[config.mk]
export PLATFORM = asap7
export DESIGN_NAME = dsp_simd_pack_flat
export DESIGN_NICKNAME = d
export VERILOG_FILES = /design/src/rtl/dsp_simd_pack_if.sv /design/src/rtl/dsp_simd_pack.sv /design/src/flat_wrapper.sv
export SDC_FILE = /design/constraint.sdc
export NUM_CORES = 1
export LEC_CHECK = 0
export BUFFER_PORTS_ARGS = -buffer_cell BUFx2_ASAP7_75t_R
export CAP_MARGIN = 20
export CORE_MARGIN = 2
export CORE_UTILIZATION = 59
export CORNER = BC
export DETAILED_ROUTE_END_ITERATION = 10
export GPL_ROUTABILITY_DRIVEN = 0
export HOLD_SLACK_MARGIN = 2.0
export PLACE_DENSITY = 0.82
export SYNTH_ARGS = -nofsm -noshare
export SYNTH_HDL_FRONTEND = slang
export SYNTH_SLANG_ARGS = --single-unit
[constraint.sdc]
# times in ps, capacitances in fF
create_clock -name clock -period 280 [get_ports clock]
set_input_delay 56 -clock clock [delete_from_list [all_inputs] [get_ports clock]]
set_output_delay 56 -clock clock [all_outputs]
set_load 5 [all_outputs]
[src/rtl/dsp_simd_pack_if.sv]
// Handshake bus for the scalar-to-SIMD operand packer: a scalar pair stream in,
// and packed lane groups with a valid-lane mask out.
interface dsp_simd_pack_if #(
  parameter int width = 12,
  parameter int lanes = 4
);
  logic                     in_valid;
  logic                     in_ready;
  logic [width-1:0]         in_a;
  logic [width-1:0]         in_b;
  logic                     flush;
  logic                     out_valid;
  logic                     out_ready;
  logic [width*lanes-1:0]   out_a;
  logic [width*lanes-1:0]   out_b;
  logic [lanes-1:0]         out_mask;

  modport master (
    output in_valid, in_a, in_b, flush, out_ready,
    input  in_ready, out_valid, out_a, out_b, out_mask
  );

  modport slave (
    input  in_valid, in_a, in_b, flush, out_ready,
    output in_ready, out_valid, out_a, out_b, out_mask
  );
endinterface

[src/rtl/dsp_simd_pack.sv]
// Packs a stream of scalar operand pairs into lane groups for the vector
// add/sub stages; a group closes when full or on flush, and waits if the output slot is busy.
module dsp_simd_pack #(
  parameter int width = 12,
  parameter int lanes = 4
) (
  input  logic          clock,
  input  logic          reset,
  dsp_simd_pack_if.slave bus
);

  localparam int CW = $clog2(lanes + 1);
  localparam int PW = width * lanes;
  localparam logic [CW-1:0] LAST = CW'(lanes - 1);

  if (PW > 48) begin : g_width_check
    $error("dsp_simd_pack: width*lanes must not exceed 48");
  end

  typedef enum logic {FILL, CLOSED} state_t;

  state_t           state_q, state_d;
  logic [CW-1:0]    cnt_q, cnt_add;
  logic             rdy_q;
  logic             vld_q;
  logic [PW-1:0]    buf_a_q, buf_b_q;
  logic [PW-1:0]    ins_a, ins_b;
  logic [PW-1:0]    grp_a, grp_b;
  logic [lanes-1:0] grp_mask;
  logic [PW-1:0]    out_a_q, out_b_q;
  logic [lanes-1:0] out_mask_q;
  logic             acc, slot_free, closing, load_out;

  function automatic logic [lanes-1:0] fill_mask(input logic [CW-1:0] n);
    logic [lanes-1:0] m;
    for (int k = 0; k < lanes; k++) m[k] = (CW'(k) < n);
    return m;
  endfunction

  function automatic logic [PW-1:0] gate_lanes(input logic [PW-1:0] v,
                                               input logic [lanes-1:0] m);
    logic [PW-1:0] r;
    r = v;
    for (int k = 0; k < lanes; k++)
      if (!m[k]) r[k*width +: width] = '0;
    return r;
  endfunction

  assign bus.in_ready  = rdy_q && (state_q == FILL);
  assign bus.out_valid = vld_q;
  assign bus.out_a     = out_a_q;
  assign bus.out_b     = out_b_q;
  assign bus.out_mask  = out_mask_q;

  assign acc       = bus.in_valid && bus.in_ready;
  assign cnt_add   = cnt_q + CW'(acc);
  assign slot_free = !vld_q || bus.out_ready;
  assign closing   = (state_q == FILL) &&
                     ((acc && cnt_q == LAST) || (bus.flush && cnt_add != '0));
  assign load_out  = (state_q == FILL) ? (closing && slot_free)
                                       : (vld_q && bus.out_ready);

  // Group assembly: fill buffer plus any same-cycle accept, unfilled lanes zeroed.
  always_comb begin
    ins_a = buf_a_q;
    ins_b = buf_b_q;
    for (int k = 0; k < lanes; k++) begin
      if (acc && cnt_q == CW'(k)) begin
        ins_a[k*width +: width] = bus.in_a;
        ins_b[k*width +: width] = bus.in_b;
      end
    end
    grp_mask = fill_mask(cnt_add);
    grp_a    = gate_lanes(ins_a, grp_mask);
    grp_b    = gate_lanes(ins_b, grp_mask);
  end

  always_comb begin
    state_d = state_q;
    case (state_q)
      FILL:    if (closing && !slot_free) state_d = CLOSED;
      CLOSED:  if (vld_q && bus.out_ready) state_d = FILL;
      default: state_d = FILL;
    endcase
  end

  always_ff @(posedge clock or negedge reset) begin
    if (!reset) begin
      state_q    <= FILL;
      cnt_q      <= '0;
      rdy_q      <= 1'b0;
      vld_q      <= 1'b0;
      out_a_q    <= '0;
      out_b_q    <= '0;
      out_mask_q <= '0;
    end else begin
      state_q <= state_d;
      rdy_q   <= 1'b1;
      if (load_out)  cnt_q <= '0;
      else if (acc)  cnt_q <= cnt_add;
      // Output slot: load a closing or pending group, else drop after handshake.
      if (load_out) begin
        vld_q      <= 1'b1;
        out_a_q    <= grp_a;
        out_b_q    <= grp_b;
        out_mask_q <= grp_mask;
      end else if (bus.out_ready) begin
        vld_q <= 1'b0;
      end
    end
  end

  // Stale lanes beyond the count are masked at load, so the buffer needs no reset.
  always_ff @(posedge clock) begin
    if (acc) begin
      buf_a_q <= ins_a;
      buf_b_q <= ins_b;
    end
  end

endmodule
[src/flat_wrapper.sv]
// flat-port wrapper written by rule: the top's interface ports become plain ports
module dsp_simd_pack_flat 
#(
  parameter int width = 12,
  parameter int lanes = 4
)
  (clock, reset, bus_in_valid, bus_in_a, bus_in_b, bus_flush, bus_out_ready, bus_in_ready, bus_out_valid, bus_out_a, bus_out_b, bus_out_mask);
  dsp_simd_pack_if #(.width(width), .lanes(lanes)) bus_i ();
  input  logic clock;
  input  logic reset;
  input wire logic [$bits(bus_i.in_valid)-1:0] bus_in_valid;
  input wire logic [$bits(bus_i.in_a)-1:0] bus_in_a;
  input wire logic [$bits(bus_i.in_b)-1:0] bus_in_b;
  input wire logic [$bits(bus_i.flush)-1:0] bus_flush;
  input wire logic [$bits(bus_i.out_ready)-1:0] bus_out_ready;
  output wire logic [$bits(bus_i.in_ready)-1:0] bus_in_ready;
  output wire logic [$bits(bus_i.out_valid)-1:0] bus_out_valid;
  output wire logic [$bits(bus_i.out_a)-1:0] bus_out_a;
  output wire logic [$bits(bus_i.out_b)-1:0] bus_out_b;
  output wire logic [$bits(bus_i.out_mask)-1:0] bus_out_mask;
  assign bus_i.in_valid = bus_in_valid;
  assign bus_i.in_a = bus_in_a;
  assign bus_i.in_b = bus_in_b;
  assign bus_i.flush = bus_flush;
  assign bus_i.out_ready = bus_out_ready;
  assign bus_in_ready = bus_i.in_ready;
  assign bus_out_valid = bus_i.out_valid;
  assign bus_out_a = bus_i.out_a;
  assign bus_out_b = bus_i.out_b;
  assign bus_out_mask = bus_i.out_mask;
  dsp_simd_pack #(.width(width), .lanes(lanes)) u_core (.clock(clock), .reset(reset), .bus(bus_i));
endmodule
[asap7_excerpts/config.mk]
# Some lines of asap7/config.mk
# The design's config.mk overrides what is set with ?=.
export DONT_USE_CELLS          = *x1p*_ASAP7* *xp*_ASAP7*
export DONT_USE_CELLS          += SDF* ICG*
export IO_PLACER_H             ?= M4
export IO_PLACER_V             ?= M5
export MIN_ROUTING_LAYER       ?= M2
export MIN_CLK_ROUTING_LAYER   ?= M4
export MAX_ROUTING_LAYER       ?= M7
[asap7_excerpts/tech.lef]
# Some lines of asap7/lef/asap7_tech_1x_201209.lef
LAYER M1
  TYPE ROUTING ;
  DIRECTION VERTICAL ;
  PITCH 0.036 ;
  WIDTH 0.018 ;
END M1
LAYER M2
  TYPE ROUTING ;
  DIRECTION HORIZONTAL ;
  WIDTH 0.018 ;
  PITCH 0.045 0.036 ;
END M2
LAYER M3
  TYPE ROUTING ;
  DIRECTION VERTICAL ;
  PITCH 0.036 ;
  WIDTH 0.018 ;
END M3
LAYER M4
  TYPE ROUTING ;
  DIRECTION HORIZONTAL ;
  PITCH 0.048 ;
  WIDTH 0.024 ;
END M4
LAYER M5
  TYPE ROUTING ;
  DIRECTION VERTICAL ;
  PITCH 0.048 ;
  WIDTH 0.024 ;
END M5
LAYER M6
  TYPE ROUTING ;
  DIRECTION HORIZONTAL ;
  PITCH 0.064 ;
  WIDTH 0.032 ;
END M6
LAYER M7
  TYPE ROUTING ;
  DIRECTION VERTICAL ;
  PITCH 0.064 ;
  WIDTH 0.032 ;
  TYPE ROUTING ;
  DIRECTION VERTICAL ;
END M7
# Some lines of asap7/lef/asap7sc7p5t_28_R_1x_220121a.lef
SITE asap7sc7p5t
  CLASS CORE ;
  SIZE 0.054 BY 0.270 ;
END asap7sc7p5t
[asap7_excerpts/setRC.tcl]
# Some lines of asap7/setRC.tcl
# kohm/um and fF/um, for estimates until the routed wires are extracted.
set_layer_rc -layer M2 -resistance 4.62311E-02 -capacitance 1.84542E-01
set_layer_rc -layer M3 -resistance 3.63251E-02 -capacitance 1.53955E-01
set_layer_rc -layer M4 -resistance 2.03083E-02 -capacitance 1.89434E-01
set_layer_rc -layer M5 -resistance 1.93005E-02 -capacitance 1.71593E-01
set_layer_rc -layer M6 -resistance 1.18619E-02 -capacitance 1.76146E-01
set_layer_rc -layer M7 -resistance 1.25311E-02 -capacitance 1.47030E-01
set_wire_rc -signal -resistance 3.23151E-02 -capacitance 1.73323E-01
set_wire_rc -clock -resistance 5.13971E-02 -capacitance 1.44549E-01
[asap7_excerpts/cells.lib]
/* Parts of the Liberty data used for synthesis and timing (excerpt, values as in the source).
   Cells: for some kinds of gate, the type with the most total area after synthesis of run 1. It
   also covers part of the worst setup path after synthesis of run 1. Some of that path's arcs have
   their delay table, with only the index points near the path's slews and loads. Units and nominal
   conditions, the same in each file, are given once. Everything else is left out. */
/* asap7/lib/NLDM/asap7sc7p5t_AO_RVT_FF_nldm_211120.lib.gz */
library (asap7sc7p5t_AO_RVT_FF_nldm_211120) {
  delay_model : table_lookup;
  capacitive_load_unit (1,ff);
  leakage_power_unit : "1pW";
  time_unit : "1ps";
  voltage_unit : "1V";
  input_threshold_pct_fall : 50;
  input_threshold_pct_rise : 50;
  nom_temperature : 0;
  nom_voltage : 0.77;
  output_threshold_pct_fall : 50;
  output_threshold_pct_rise : 50;
  slew_lower_threshold_pct_fall : 10;
  slew_lower_threshold_pct_rise : 10;
  slew_upper_threshold_pct_fall : 90;
  slew_upper_threshold_pct_rise : 90;
  operating_conditions (PVT_0P77V_0C) {
    process : 1;
    temperature : 0;
    voltage : 0.77;
  }
  lu_table_template (delay_template_7x7_x1) {
    variable_1 : input_net_transition;
    variable_2 : total_output_net_capacitance;
  }
  cell (AO21x1_ASAP7_75t_R) {
    area : 0.08748;
    pin (Y) {
      direction : output;
      function : "(A1 * A2) + (B)";
      max_capacitance : 46.08;
      timing () {
        related_pin : "A1";
        timing_sense : positive_unate;
        timing_type : combinational;
        cell_rise (delay_template_7x7_x1) {
          index_1 ("10, 20");
          index_2 ("0.72, 1.44");
          values ( \
            "13.1817, 15.4555", \
            "14.6324, 16.9478" \
          );
        }
      }
    }
    pin (A1) {
      direction : input;
      capacitance : 0.620008;
    }
    pin (A2) {
      direction : input;
      capacitance : 0.634173;
    }
    pin (B) {
      direction : input;
      capacitance : 0.634463;
    }
  }
  cell (AO31x2_ASAP7_75t_R) {
    area : 0.23328;
    leakage_power () {
      value : 141.733;
    }
    pin (Y) {
      direction : output;
      function : "(A1 * A2 * A3) + (B)";
      max_capacitance : 92.16;
    }
    pin (A1) {
      direction : input;
      capacitance : 1.23661;
    }
    pin (A2) {
      direction : input;
      capacitance : 1.15767;
    }
    pin (A3) {
      direction : input;
      capacitance : 1.1476;
    }
    pin (B) {
      direction : input;
      capacitance : 0.995971;
    }
  }
}
/* asap7/lib/NLDM/asap7sc7p5t_INVBUF_RVT_FF_nldm_220122.lib.gz */
library (asap7sc7p5t_INVBUF_RVT_FF_nldm_211120) {
  lu_table_template (delay_template_7x7_x1) {
    variable_1 : input_net_transition;
    variable_2 : total_output_net_capacitance;
  }
  cell (BUFx3_ASAP7_75t_R) {
    area : 0.08748;
    pin (Y) {
      direction : output;
      function : "A";
      max_capacitance : 92.16;
      timing () {
        related_pin : "A";
        timing_sense : positive_unate;
        timing_type : combinational;
        cell_rise (delay_template_7x7_x1) {
          index_1 ("5, 10, 20, 40");
          index_2 ("5.76, 11.52");
          values ( \
            "16.1685, 21.4832", \
            "17.6644, 22.9715", \
            "20.3944, 25.6585", \
            "24.0605, 29.4169" \
          );
        }
      }
    }
    pin (A) {
      direction : input;
      capacitance : 0.693513;
    }
  }
  cell (INVx1_ASAP7_75t_R) {
    area : 0.04374;
    pin (Y) {
      direction : output;
      function : "!A";
      max_capacitance : 46.08;
      timing () {
        related_pin : "A";
        timing_sense : negative_unate;
        timing_type : combinational;
        cell_rise (delay_template_7x7_x1) {
          index_1 ("10, 20, 40");
          index_2 ("1.44, 2.88, 5.76");
          values ( \
            "8.77241, 12.5882, 20.1878", \
            "11.5546, 16.0743, 23.6779", \
            "15.3862, 21.4407, 30.6086" \
          );
        }
      }
    }
    pin (A) {
      direction : input;
      capacitance : 0.683716;
    }
  }
}
/* asap7/lib/NLDM/asap7sc7p5t_OA_RVT_FF_nldm_211120.lib.gz */
library (asap7sc7p5t_OA_RVT_FF_nldm_211120) {
  cell (OA21x2_ASAP7_75t_R) {
    area : 0.10206;
    leakage_power () {
      value : 118.393;
    }
    pin (Y) {
      direction : output;
      function : "(A1 * B) + (A2 * B)";
      max_capacitance : 92.16;
    }
    pin (A1) {
      direction : input;
      capacitance : 0.618357;
    }
    pin (A2) {
      direction : input;
      capacitance : 0.64849;
    }
    pin (B) {
      direction : input;
      capacitance : 0.636321;
    }
  }
}
/* asap7/lib/NLDM/asap7sc7p5t_SIMPLE_RVT_FF_nldm_211120.lib.gz */
library (asap7sc7p5t_SIMPLE_RVT_FF_nldm_250407) {
  lu_table_template (delay_template_7x7) {
    variable_1 : input_net_transition;
    variable_2 : total_output_net_capacitance;
  }
  cell (AND4x1_ASAP7_75t_R) {
    area : 0.10206;
    pin (Y) {
      direction : output;
      function : "(A * B * C * D)";
      max_capacitance : 46.08;
      timing () {
        related_pin : "A";
        timing_sense : positive_unate;
        timing_type : combinational;
        cell_rise (delay_template_7x7) {
          index_1 ("10, 20, 40, 80");
          index_2 ("0.72, 1.44");
          values ( \
            "20.1919, 23.0759", \
            "22.7831, 25.654", \
            "26.5672, 29.4923", \
            "32.1184, 34.9977" \
          );
        }
      }
    }
    pin (A) {
      direction : input;
      capacitance : 0.65759;
    }
    pin (B) {
      direction : input;
      capacitance : 0.613859;
    }
    pin (C) {
      direction : input;
      capacitance : 0.612111;
    }
    pin (D) {
      direction : input;
      capacitance : 0.630056;
    }
  }
}
/* asap7/lib/NLDM/asap7sc7p5t_SEQ_RVT_FF_nldm_220123.lib */
library (asap7sc7p5t_SEQ_RVT_FF_nldm_220123) {
  lu_table_template (delay_template_7x7) {
    variable_1 : input_net_transition;
    variable_2 : total_output_net_capacitance;
  }
  cell (DFFASRHQNx1_ASAP7_75t_R) {
    area : 0.37908;
    leakage_power () {
      value : 190.671;
    }
    pin (QN) {
      direction : output;
      function : "IQN";
      max_capacitance : 46.08;
      timing () {
        related_pin : "CLK";
        timing_sense : non_unate;
        timing_type : rising_edge;
        cell_fall (delay_template_7x7) {
          index_1 ("5, 10, 20");
          index_2 ("1.44, 2.88, 5.76, 11.52");
          values ( \
            "40.4407, 46.7566, 56.3899, 71.9257", \
            "41.9779, 48.2945, 57.9249, 73.4601", \
            "44.7739, 51.0991, 60.73, 76.2625" \
          );
        }
      }
    }
    pin (CLK) {
      direction : input;
      capacitance : 0.503152;
    }
    pin (D) {
      direction : input;
      capacitance : 0.623429;
    }
    pin (RESETN) {
      direction : input;
      capacitance : 0.802909;
    }
    pin (SETN) {
      direction : input;
      capacitance : 1.16446;
    }
    ff (IQN,IQNN) {
      clear : "!SETN";
      clocked_on : "CLK";
      next_state : "!D";
      preset : "!RESETN";
    }
  }
}
Cells and area after synthesis of run 1, for the excerpt's cell types
{ "synth_cell_usage": {"columns": ["lib_cell", "n", "area_um2"], "rows": [
  ["DFFASRHQNx1", 106, 40.182],
  ["AO31x2", 73, 17.029],
  ["OA21x2", 121, 12.349],
  ["INVx1", 129, 5.642],
  ["AO21x1", 54, 4.724],
  ["BUFx3", 18, 1.575],
  ["AND4x1", 4, 0.408],
  ["types not in the excerpt (22)", 412, 58.553],
  ["total", 917, 140.464]
]} }

Slew, load and delay along the worst setup path after synthesis of run 1
Ideal clock, no wire load.
{ "synth_path_start": {"kind": "reg2reg", "launch_clk_at_ps": 0.0} }
{ "synth_path_arcs": {"columns": ["lib_cell", "pins", "edge_in_out", "input_slew_ps", "load_fF", "arc_delay_ps"], "rows": [
  ["DFFASRHQNx1", "CLK to QN", "rise to fall", 0.0, 4.35, 50.1],
  ["INVx1", "A to Y", "fall to rise", 33.8, 3.09, 20.4],
  ["AND4x1", "A to Y", "rise to rise", 26.0, 0.69, 23.8],
  ["BUFx3", "A to Y", "rise to rise", 10.4, 6.09, 18.1],
  ["AO21x1", "A1 to Y", "rise to rise", 15.3, 0.69, 13.9],
  ["BUFx3", "A to Y", "rise to rise", 8.0, 6.01, 17.3],
  ["BUFx4f", "A to Y", "rise to rise", 15.1, 7.82, 19.0],
  ["BUFx3", "A to Y", "rise to rise", 14.9, 11.48, 24.3],
  ["AO31x2", "A3 to Y", "rise to rise", 25.9, 0.64, 16.9],
  ["OA21x2", "B to Y", "rise to rise", 8.4, 0.62, 15.4]
]} }
{ "synth_capture": {"arrival_time_ps": 219.2, "required_time_ps": 265.3, "setup_slack_ps": 46.2} }

==> impl_results.md, run 1 <==
* Run status: finished clean
* Number of diodes at 0
* Register area at 68.18 sq um
* Routed WL at 2925 microns
* Worst Path Buf+Inv at 1
* Critical path arrival at 314 ps
* Die Height at 19.43 microns
* Number of global-route vias before repair at 8156
* Pint at 3.980 mW
* Number of port buffers at 130
* Fill cells at 1128
* Layout cell share with drive strength beyond 1 at 40.47%
* Pleak at 78.67 nW
* Slew Limit Fails at 0
* Grt ovf at 0
* Pwr/cell area at 40360 nW/um^2
* Area of the multi-input gates at 59.97 sq um
* WL M2 at 1084 microns
* Maximum vdd drop at 15.39 mV
* Die ar. at 377.5 sq um
* DP Wirelength at 1971 microns
* Worst Hold Class: in -> reg
* Skew-Pair Late Insertion Delay at 69 ps
* Endpoints failing setup at 0
* Cells along the critical path: OR3x1 -> OR4x1 -> AO21x2 -> NAND3x2 -> BUFx6f -> AO32x1
* Register bit total from synthesis at 202
* Wire per inst at 2.329 microns
* Max-cap violations at 0
* Area delta synth->final at 14.46%
* Hold Fails Final Rpt at 0
* Sw frac at 38.67%
* DRT Pass-1 Iters at 6
* Setup Skew at 4.256 ps
* Synthesized area per cell at 0.1532 sq um
* CP max-delay cell: DFFASRHQNx1
* Largest net degree at the start of global routing at 73
* M3 wire length at 1339 microns
* Area of the mapped netlist at 140.5 sq um
* First-pass GRT wire length at 4522 microns
* GRT Util Overall at 8.878%
* H-tree depth at 1
* M4 usage in global routing at 3.271%
* Setup CP Type: reg -> reg
* DP Area at 154.6 sq um
* Nets at 1157
* WHS Endpoint: u_core.state_q
* Root buffer cell: BUFx4
* M3 usage at 16.55%
* Most frequent cells in the layout: 140 x BUFx2, 129 x INVx1, 121 x OA21x2
* Worst slew pin tran at 143.9 ps
* Cells on Worst Hold Path at 3
* Initial Utilization at 60.58%
* RR Startpoint: u_core.cnt_q[1]
* GRT busiest layer: M2
* DR iter-0 viols at 303
* RSZ-0062 raised after global routing: no
* Worst slew margin at 55.03%
* Num CTS Buffers at 24
* CTS sink count at 202
* Final ANT Viol Nets at 0
* Endpoint class of the critical path: flip-flop
* CTS Buffer Depth at 3
* Net Sw Power at 2.509 mW
* Vias at 9380
* Worst Path Required at 335 ps
* CP max stage delay at 60 ps
* Die Wd at 19.43 microns
* Reg2Reg Setup Slack at 21 ps
* M4 WL at 385 microns
* FF-to-FF path depth at 6
* Row count at 56
* CP Launch Point: u_core.cnt_q[1]
* Finished Cell Area at 160.8 sq um
* RR Endpoint: u_core.bus.out_a[9]
* M2 usage at 21.67%
* Final core utilization at 69.33%
* Core ar. at 231.9 sq um
* Most common cell after layout, fill and taps aside: BUFx2
* Fin crit period at 259.2 ps
* Yosys warns at 1
* Period utilisation layout at 92.58%
* Max frequency at 3858 MHz
* Vias per inst at 7.468
* Seq/Total Area, Yosys at 48.54%
* Flop pwr share at 33.9%
* Cells after Synth at 917
* TritonCTS clock tree: built
* Total Neg Setup Slack at 0 ps
* Post-synth cell types at 29
* Ports at 131
* DRC at 0
* Top delay family on crit path: simple AND/OR/NAND/NOR gates
* Worst-path clk slew at 12 ps
* Critical path fanouts, max at 50
* Comb pwr share at 52.2%
* Clock power share at 13.9%
* Min-delay src: bus_out_ready
* Nature of the critical path startpoint: flip-flop
layout make-up:
| cell class | instances | area share, % |
|---|---|---|
| clock buffers | 41 | 3.709 |
| clock inverters | 1 | 0.06348 |
| inverters | 130 | 3.546 |
| multi-input cells | 502 | 37.30 |
| flip-flops and latches | 202 | 42.40 |
| well taps | 112 | 2.031 |
| tie cells | 107 | 2.911 |
| repair buffers | 161 | 8.035 |
cells in the mapped netlist (all sizes together):
| master | n | area, sq um |
|---|---|---|
| BUF | 82 | 6.648 |
| XNOR2 | 1 | 0.1604 |
| OR2 | 2 | 0.1750 |
| AOI22 | 1 | 0.1458 |
| TIEHI | 1 | 0.04374 |
| NAND2 | 102 | 8.923 |
| DFFASRHQN | 106 | 40.18 |
| AND4 | 4 | 0.4082 |
| INV | 130 | 5.701 |
| OA211 | 49 | 5.715 |
| OR4 | 3 | 0.3062 |
| AO21 | 54 | 4.724 |
| OA21 | 121 | 12.35 |
| OR3 | 27 | 2.362 |
| AO31 | 73 | 17.03 |
| AO32 | 25 | 2.945 |
| NAND3 | 2 | 0.4520 |
| OR5 | 3 | 0.3499 |
| AOI21 | 3 | 0.3499 |
| OAI21 | 24 | 2.799 |
| AND3 | 3 | 0.2624 |
| AND2 | 5 | 0.4374 |
| DFFHQN | 96 | 27.99 |
registers in the layout (all words and copies together), names as in the netlist:
signal and cells:
u_core.buf_a_q 48, u_core.buf_b_q 48, u_core.bus.out_a 48, u_core.bus.out_b 48
u_core.bus.out_mask 4, u_core.bus.out_valid 1, u_core.cnt_q 3, u_core.rdy_q 1
u_core.state_q 1
per-layer routing:
metal	vias up	share of wire, %
M7	-	0
M6	0	0
M5	0	3.9
M4	102	13
M3	681	46
M2	5153	37
M1	3444	-
timing repair:
item                                   4_1_cts  5_1_grt
gates resized for setup                      0        0
setup buffers                                0        0
hold buffers                                 2        0
endpoints found under the hold margin        4        0
tightest hold or removal path, delay by kind of cell:
family	cells	cell delay, ps
buffers and inverters	2	24
AO/OA/AOI/OAI	1	7
cells by family after synthesis:
| family | count (synthesis) | synth area share [%] |
|---|---|---|
| AOI/OAI and AO/OA | 350 | 32.79 |
| buffers and inverters | 212 | 8.792 |
| DFF | 202 | 48.54 |
| and+or+nand+nor | 151 | 9.736 |
| xor gates and xnor gates | 1 | 0.1142 |
| other | 1 | 0.03114 |
power groups by stage:
| stage | combinational, mW | clock (mW) | sequential [mW] |
|---|---|---|---|
| 3_5_place_dp | 3.38 | 0 | 2.23 |
| 3_3_place_gp | 3.35 | 0 | 2.22 |
| 2_1_floorplan | 2.90 | 0 | 2.20 |
| 6_report | 3.38 | 0.905 | 2.20 |
| 4_1_cts | 3.40 | 0.908 | 2.20 |
| 5_1_grt | 3.52 | 0.942 | 2.22 |
through the flow:
stage | setup WS [ps] | cells | power, mW | hold WS [ps]
final | 20.78 | 1256 | 6.489 | 6.694
after global routing | 17.35 | 1256 | 6.677 | 2.782
after CTS | 29.44 | 1256 | 6.503 | 4.198
after detailed placement | 25.30 | 1212 | 5.605 | 40.73
after global placement | 28.67 | 1212 | 5.576 | 39.81
after floorplan | 46.16 | 1023 | 5.094 | 38.12
worst max-delay path by stage:
stage / to / slack, ps / cells after the start
finish: u_core.bus.out_a[9] / 21 / 6
global route: u_core.bus.out_a[8] / 17 / 6
CTS: u_core.bus.out_b[3] / 29 / 6
detailed placement: u_core.bus.out_b[3] / 25 / 7
global placement: u_core.bus.out_b[3] / 29 / 7
floorplan: u_core.bus.out_b[21] / 46 / 9
(Power assumes the default switching activity.)
==> inputs of run 2 (changes only) <==
- CELL_PAD_IN_SITES_DETAIL_PLACEMENT: unset -> 0
- CELL_PAD_IN_SITES_GLOBAL_PLACEMENT: unset -> 1
- CORE_UTILIZATION: 59 -> 48
- PLACE_DENSITY: 0.82 -> unset
- PLACE_DENSITY_LB_ADDON: unset -> 0.1
==> run 2 against run 1 <==
Clock skew is 0.48 ps higher. Clock-buffer cell count is 1 higher. Maximum frequency is 1.1% lower. Cell count is 1.4% higher. Sequential power hardly changed. Utilization is 13 points lower. Sequential share of layout area is 0.18 points lower. Worst hold slack worse by 0.21 ps. Register-to-register slack worse by 3 ps. Combinational power hardly changed.
==> impl_results.md, run 2 (synthesis results as in run 1) <==
* Run status: finished clean
* CP max stage delay at 60 ps
* Worst slew pin tran at 135.7 ps
* CTS sink count at 202
* Die ar. at 445.5 sq um
* Number of cells on the critical path at 6
* Endpoints failing setup at 0
* Final core utilization at 56.70%
* Number of global-route vias before repair at 8403
* Dpl cells at 1227
* Worst Path Required at 337 ps
* DRC at 0
* CP Launch Point: u_core.cnt_q[0]
* Grt ovf at 0
* Total power at 6.519 mW
* Fin crit period at 262.2 ps
* Area delta synth->final at 14.94%
* Worst Hold Class: in -> reg
* DR iter-0 viols at 173
* Vias at 9451
* Critical path fanouts, max at 38
* Period utilisation layout at 93.65%
* TritonCTS clock tree: built
* Sw frac at 38.78%
* Ports at 131
* RR Startpoint: u_core.cnt_q[0]
* RR Endpoint: u_core.bus.out_a[25]
* Skew-Pair Late Insertion Delay at 72 ps
* Root buffer cell: BUFx4
* CTS Buffer Depth at 3
* Nets at 1162
* Max-cap violations at 0
* Pint at 3.991 mW
* Largest net degree at the start of global routing at 49
* Cells along the critical path: OR3x1 -> OR4x1 -> AO21x2 -> NAND3x2 -> BUFx6f -> OA21x2
* Wire per inst at 2.542 microns
* Worst Path Buf+Inv at 1
* Total Neg Setup Slack at 0 ps
* FF-to-FF path depth at 6
* RSZ-0062 raised after global routing: no
* Most common cell after layout, fill and taps aside: BUFx2
* Fill cells at 1553
* Worst slew margin at 57.60%
* Max frequency at 3813 MHz
* Hold slack at 6.489 ps
* Routed WL at 3236 microns
* Nature of the critical path startpoint: flip-flop
* Number of diodes at 0
* DRT Pass-1 Iters at 4
* First-pass GRT wire length at 4921 microns
* Pwr/cell area at 40380 nW/um^2
* Comb pwr share at 52.4%
* Reg2Reg Setup Slack at 18 ps
* Critical path arrival at 319 ps
* Top delay family on crit path: simple AND/OR/NAND/NOR gates
* Final ANT Viol Nets at 0
* H-tree depth at 1
* Net Sw Power at 2.528 mW
* Maximum vdd drop at 12.51 mV
* Vias per inst at 7.424
* GRT Util Overall at 8.439%
* Non-filler cells, final at 1273
* Setup Skew at 4.740 ps
* Layout cell share with drive strength beyond 1 at 40.73%
* Initial Utilization at 49.33%
* CP max-delay cell: DFFASRHQNx1
* Flop pwr share at 33.6%
* Worst setup endpoint: u_core.bus.out_a[25]
* Setup CP Type: reg -> reg
* Most frequent cells in the layout: 145 x BUFx2, 129 x INVx1, 121 x OA21x2
* Die Wd at 21.11 microns
* Slew Limit Fails at 0
* Pleak at 78.95 nW
* Number of port buffers at 130
* Hold Fails Final Rpt at 0
* Num CTS Buffers at 24
* Die Height at 21.11 microns
* Resized cells post-CTS at 0
* Clock power share at 14.1%
* Endpoint class of the critical path: flip-flop
* Core ar. at 284.7 sq um
* Worst-path clk slew at 12 ps
* Row count at 62
* DP Wirelength at 2190 microns
==> run 2: timing repair <==
action / 4_1_cts / 5_1_grt
endpoints found under the hold margin: 24 / 1
hold buffers: 3 / 1
setup buffers: 0 / 0
==> run 2: worst reg2reg max path, stage by stage, from the launching register on <==
cell	delay, ps
DFFASRHQNx1	60
OR3x1	28
OR4x1	36
AO21x2	31
NAND3x2	20
BUFx6f	24
OA21x2	48
==> run 2: layer usage <==
metal	vias to the layer above	GRT usage [%]	routed length, microns
M7	-	0	0
M6	0	0	0
M5	0	1.938	110
M4	113	2.450	292
M3	483	16.50	1510
M2	5401	20.24	1322
M1	3454	-	-
==> run 2: layout make-up <==
type	count	area, sq um	area share (%)
Multi-Input combinational cell	502	59.97	37.14
Inverter	130	5.701	3.531
Clock buffer	42	6.036	3.739
Timing Repair Buffer	166	13.27	8.218
Sequential cell	202	68.18	42.23
Tap cell	124	3.616	2.240
Tie cell	107	4.680	2.899
==> run 2: how the worst min path moves through the flow <==
| stage | endpoint | start | cells after the start | slack [ps] |
|---|---|---|---|---|
| 5_1_grt | u_core.buf_a_q[22] | bus_in_a[10] | 2 | 2 |
| 6_report | u_core.buf_a_q[22] | bus_in_a[10] | 2 | 6 |
| 2_1_floorplan | u_core.bus.out_mask[3] | u_core.bus.out_mask[3] | 1 | 38 |
| 3_3_place_gp | u_core.bus.out_mask[3] | u_core.bus.out_mask[3] | 1 | 40 |
| 4_1_cts | u_core.buf_a_q[28] | bus_in_a[4] | 2 | 3 |
| 3_5_place_dp | u_core.bus.out_mask[3] | u_core.bus.out_mask[3] | 1 | 40 |
==> run 2: power groups by stage <==
stage                     Combinational (mW)  Sequential [mW]  Clock, mW
after floorplan                         2.90             2.20          0
after global placement                  3.41             2.22          0
after detailed placement                3.42             2.22          0
after CTS                               3.44             2.19      0.926
after global routing                    3.57             2.21      0.961
final                                   3.41             2.19      0.916
==> run 2: per-stage QoR <==
stage / worst slack, ps / area, sq um
after floorplan: 46.16 / 145.1
after global placement: 29.84 / 155.1
final: 17.77 / 161.4
after detailed placement: 25.62 / 155.1
after global routing: 17.20 / 161.4
after CTS: 30.27 / 161.4
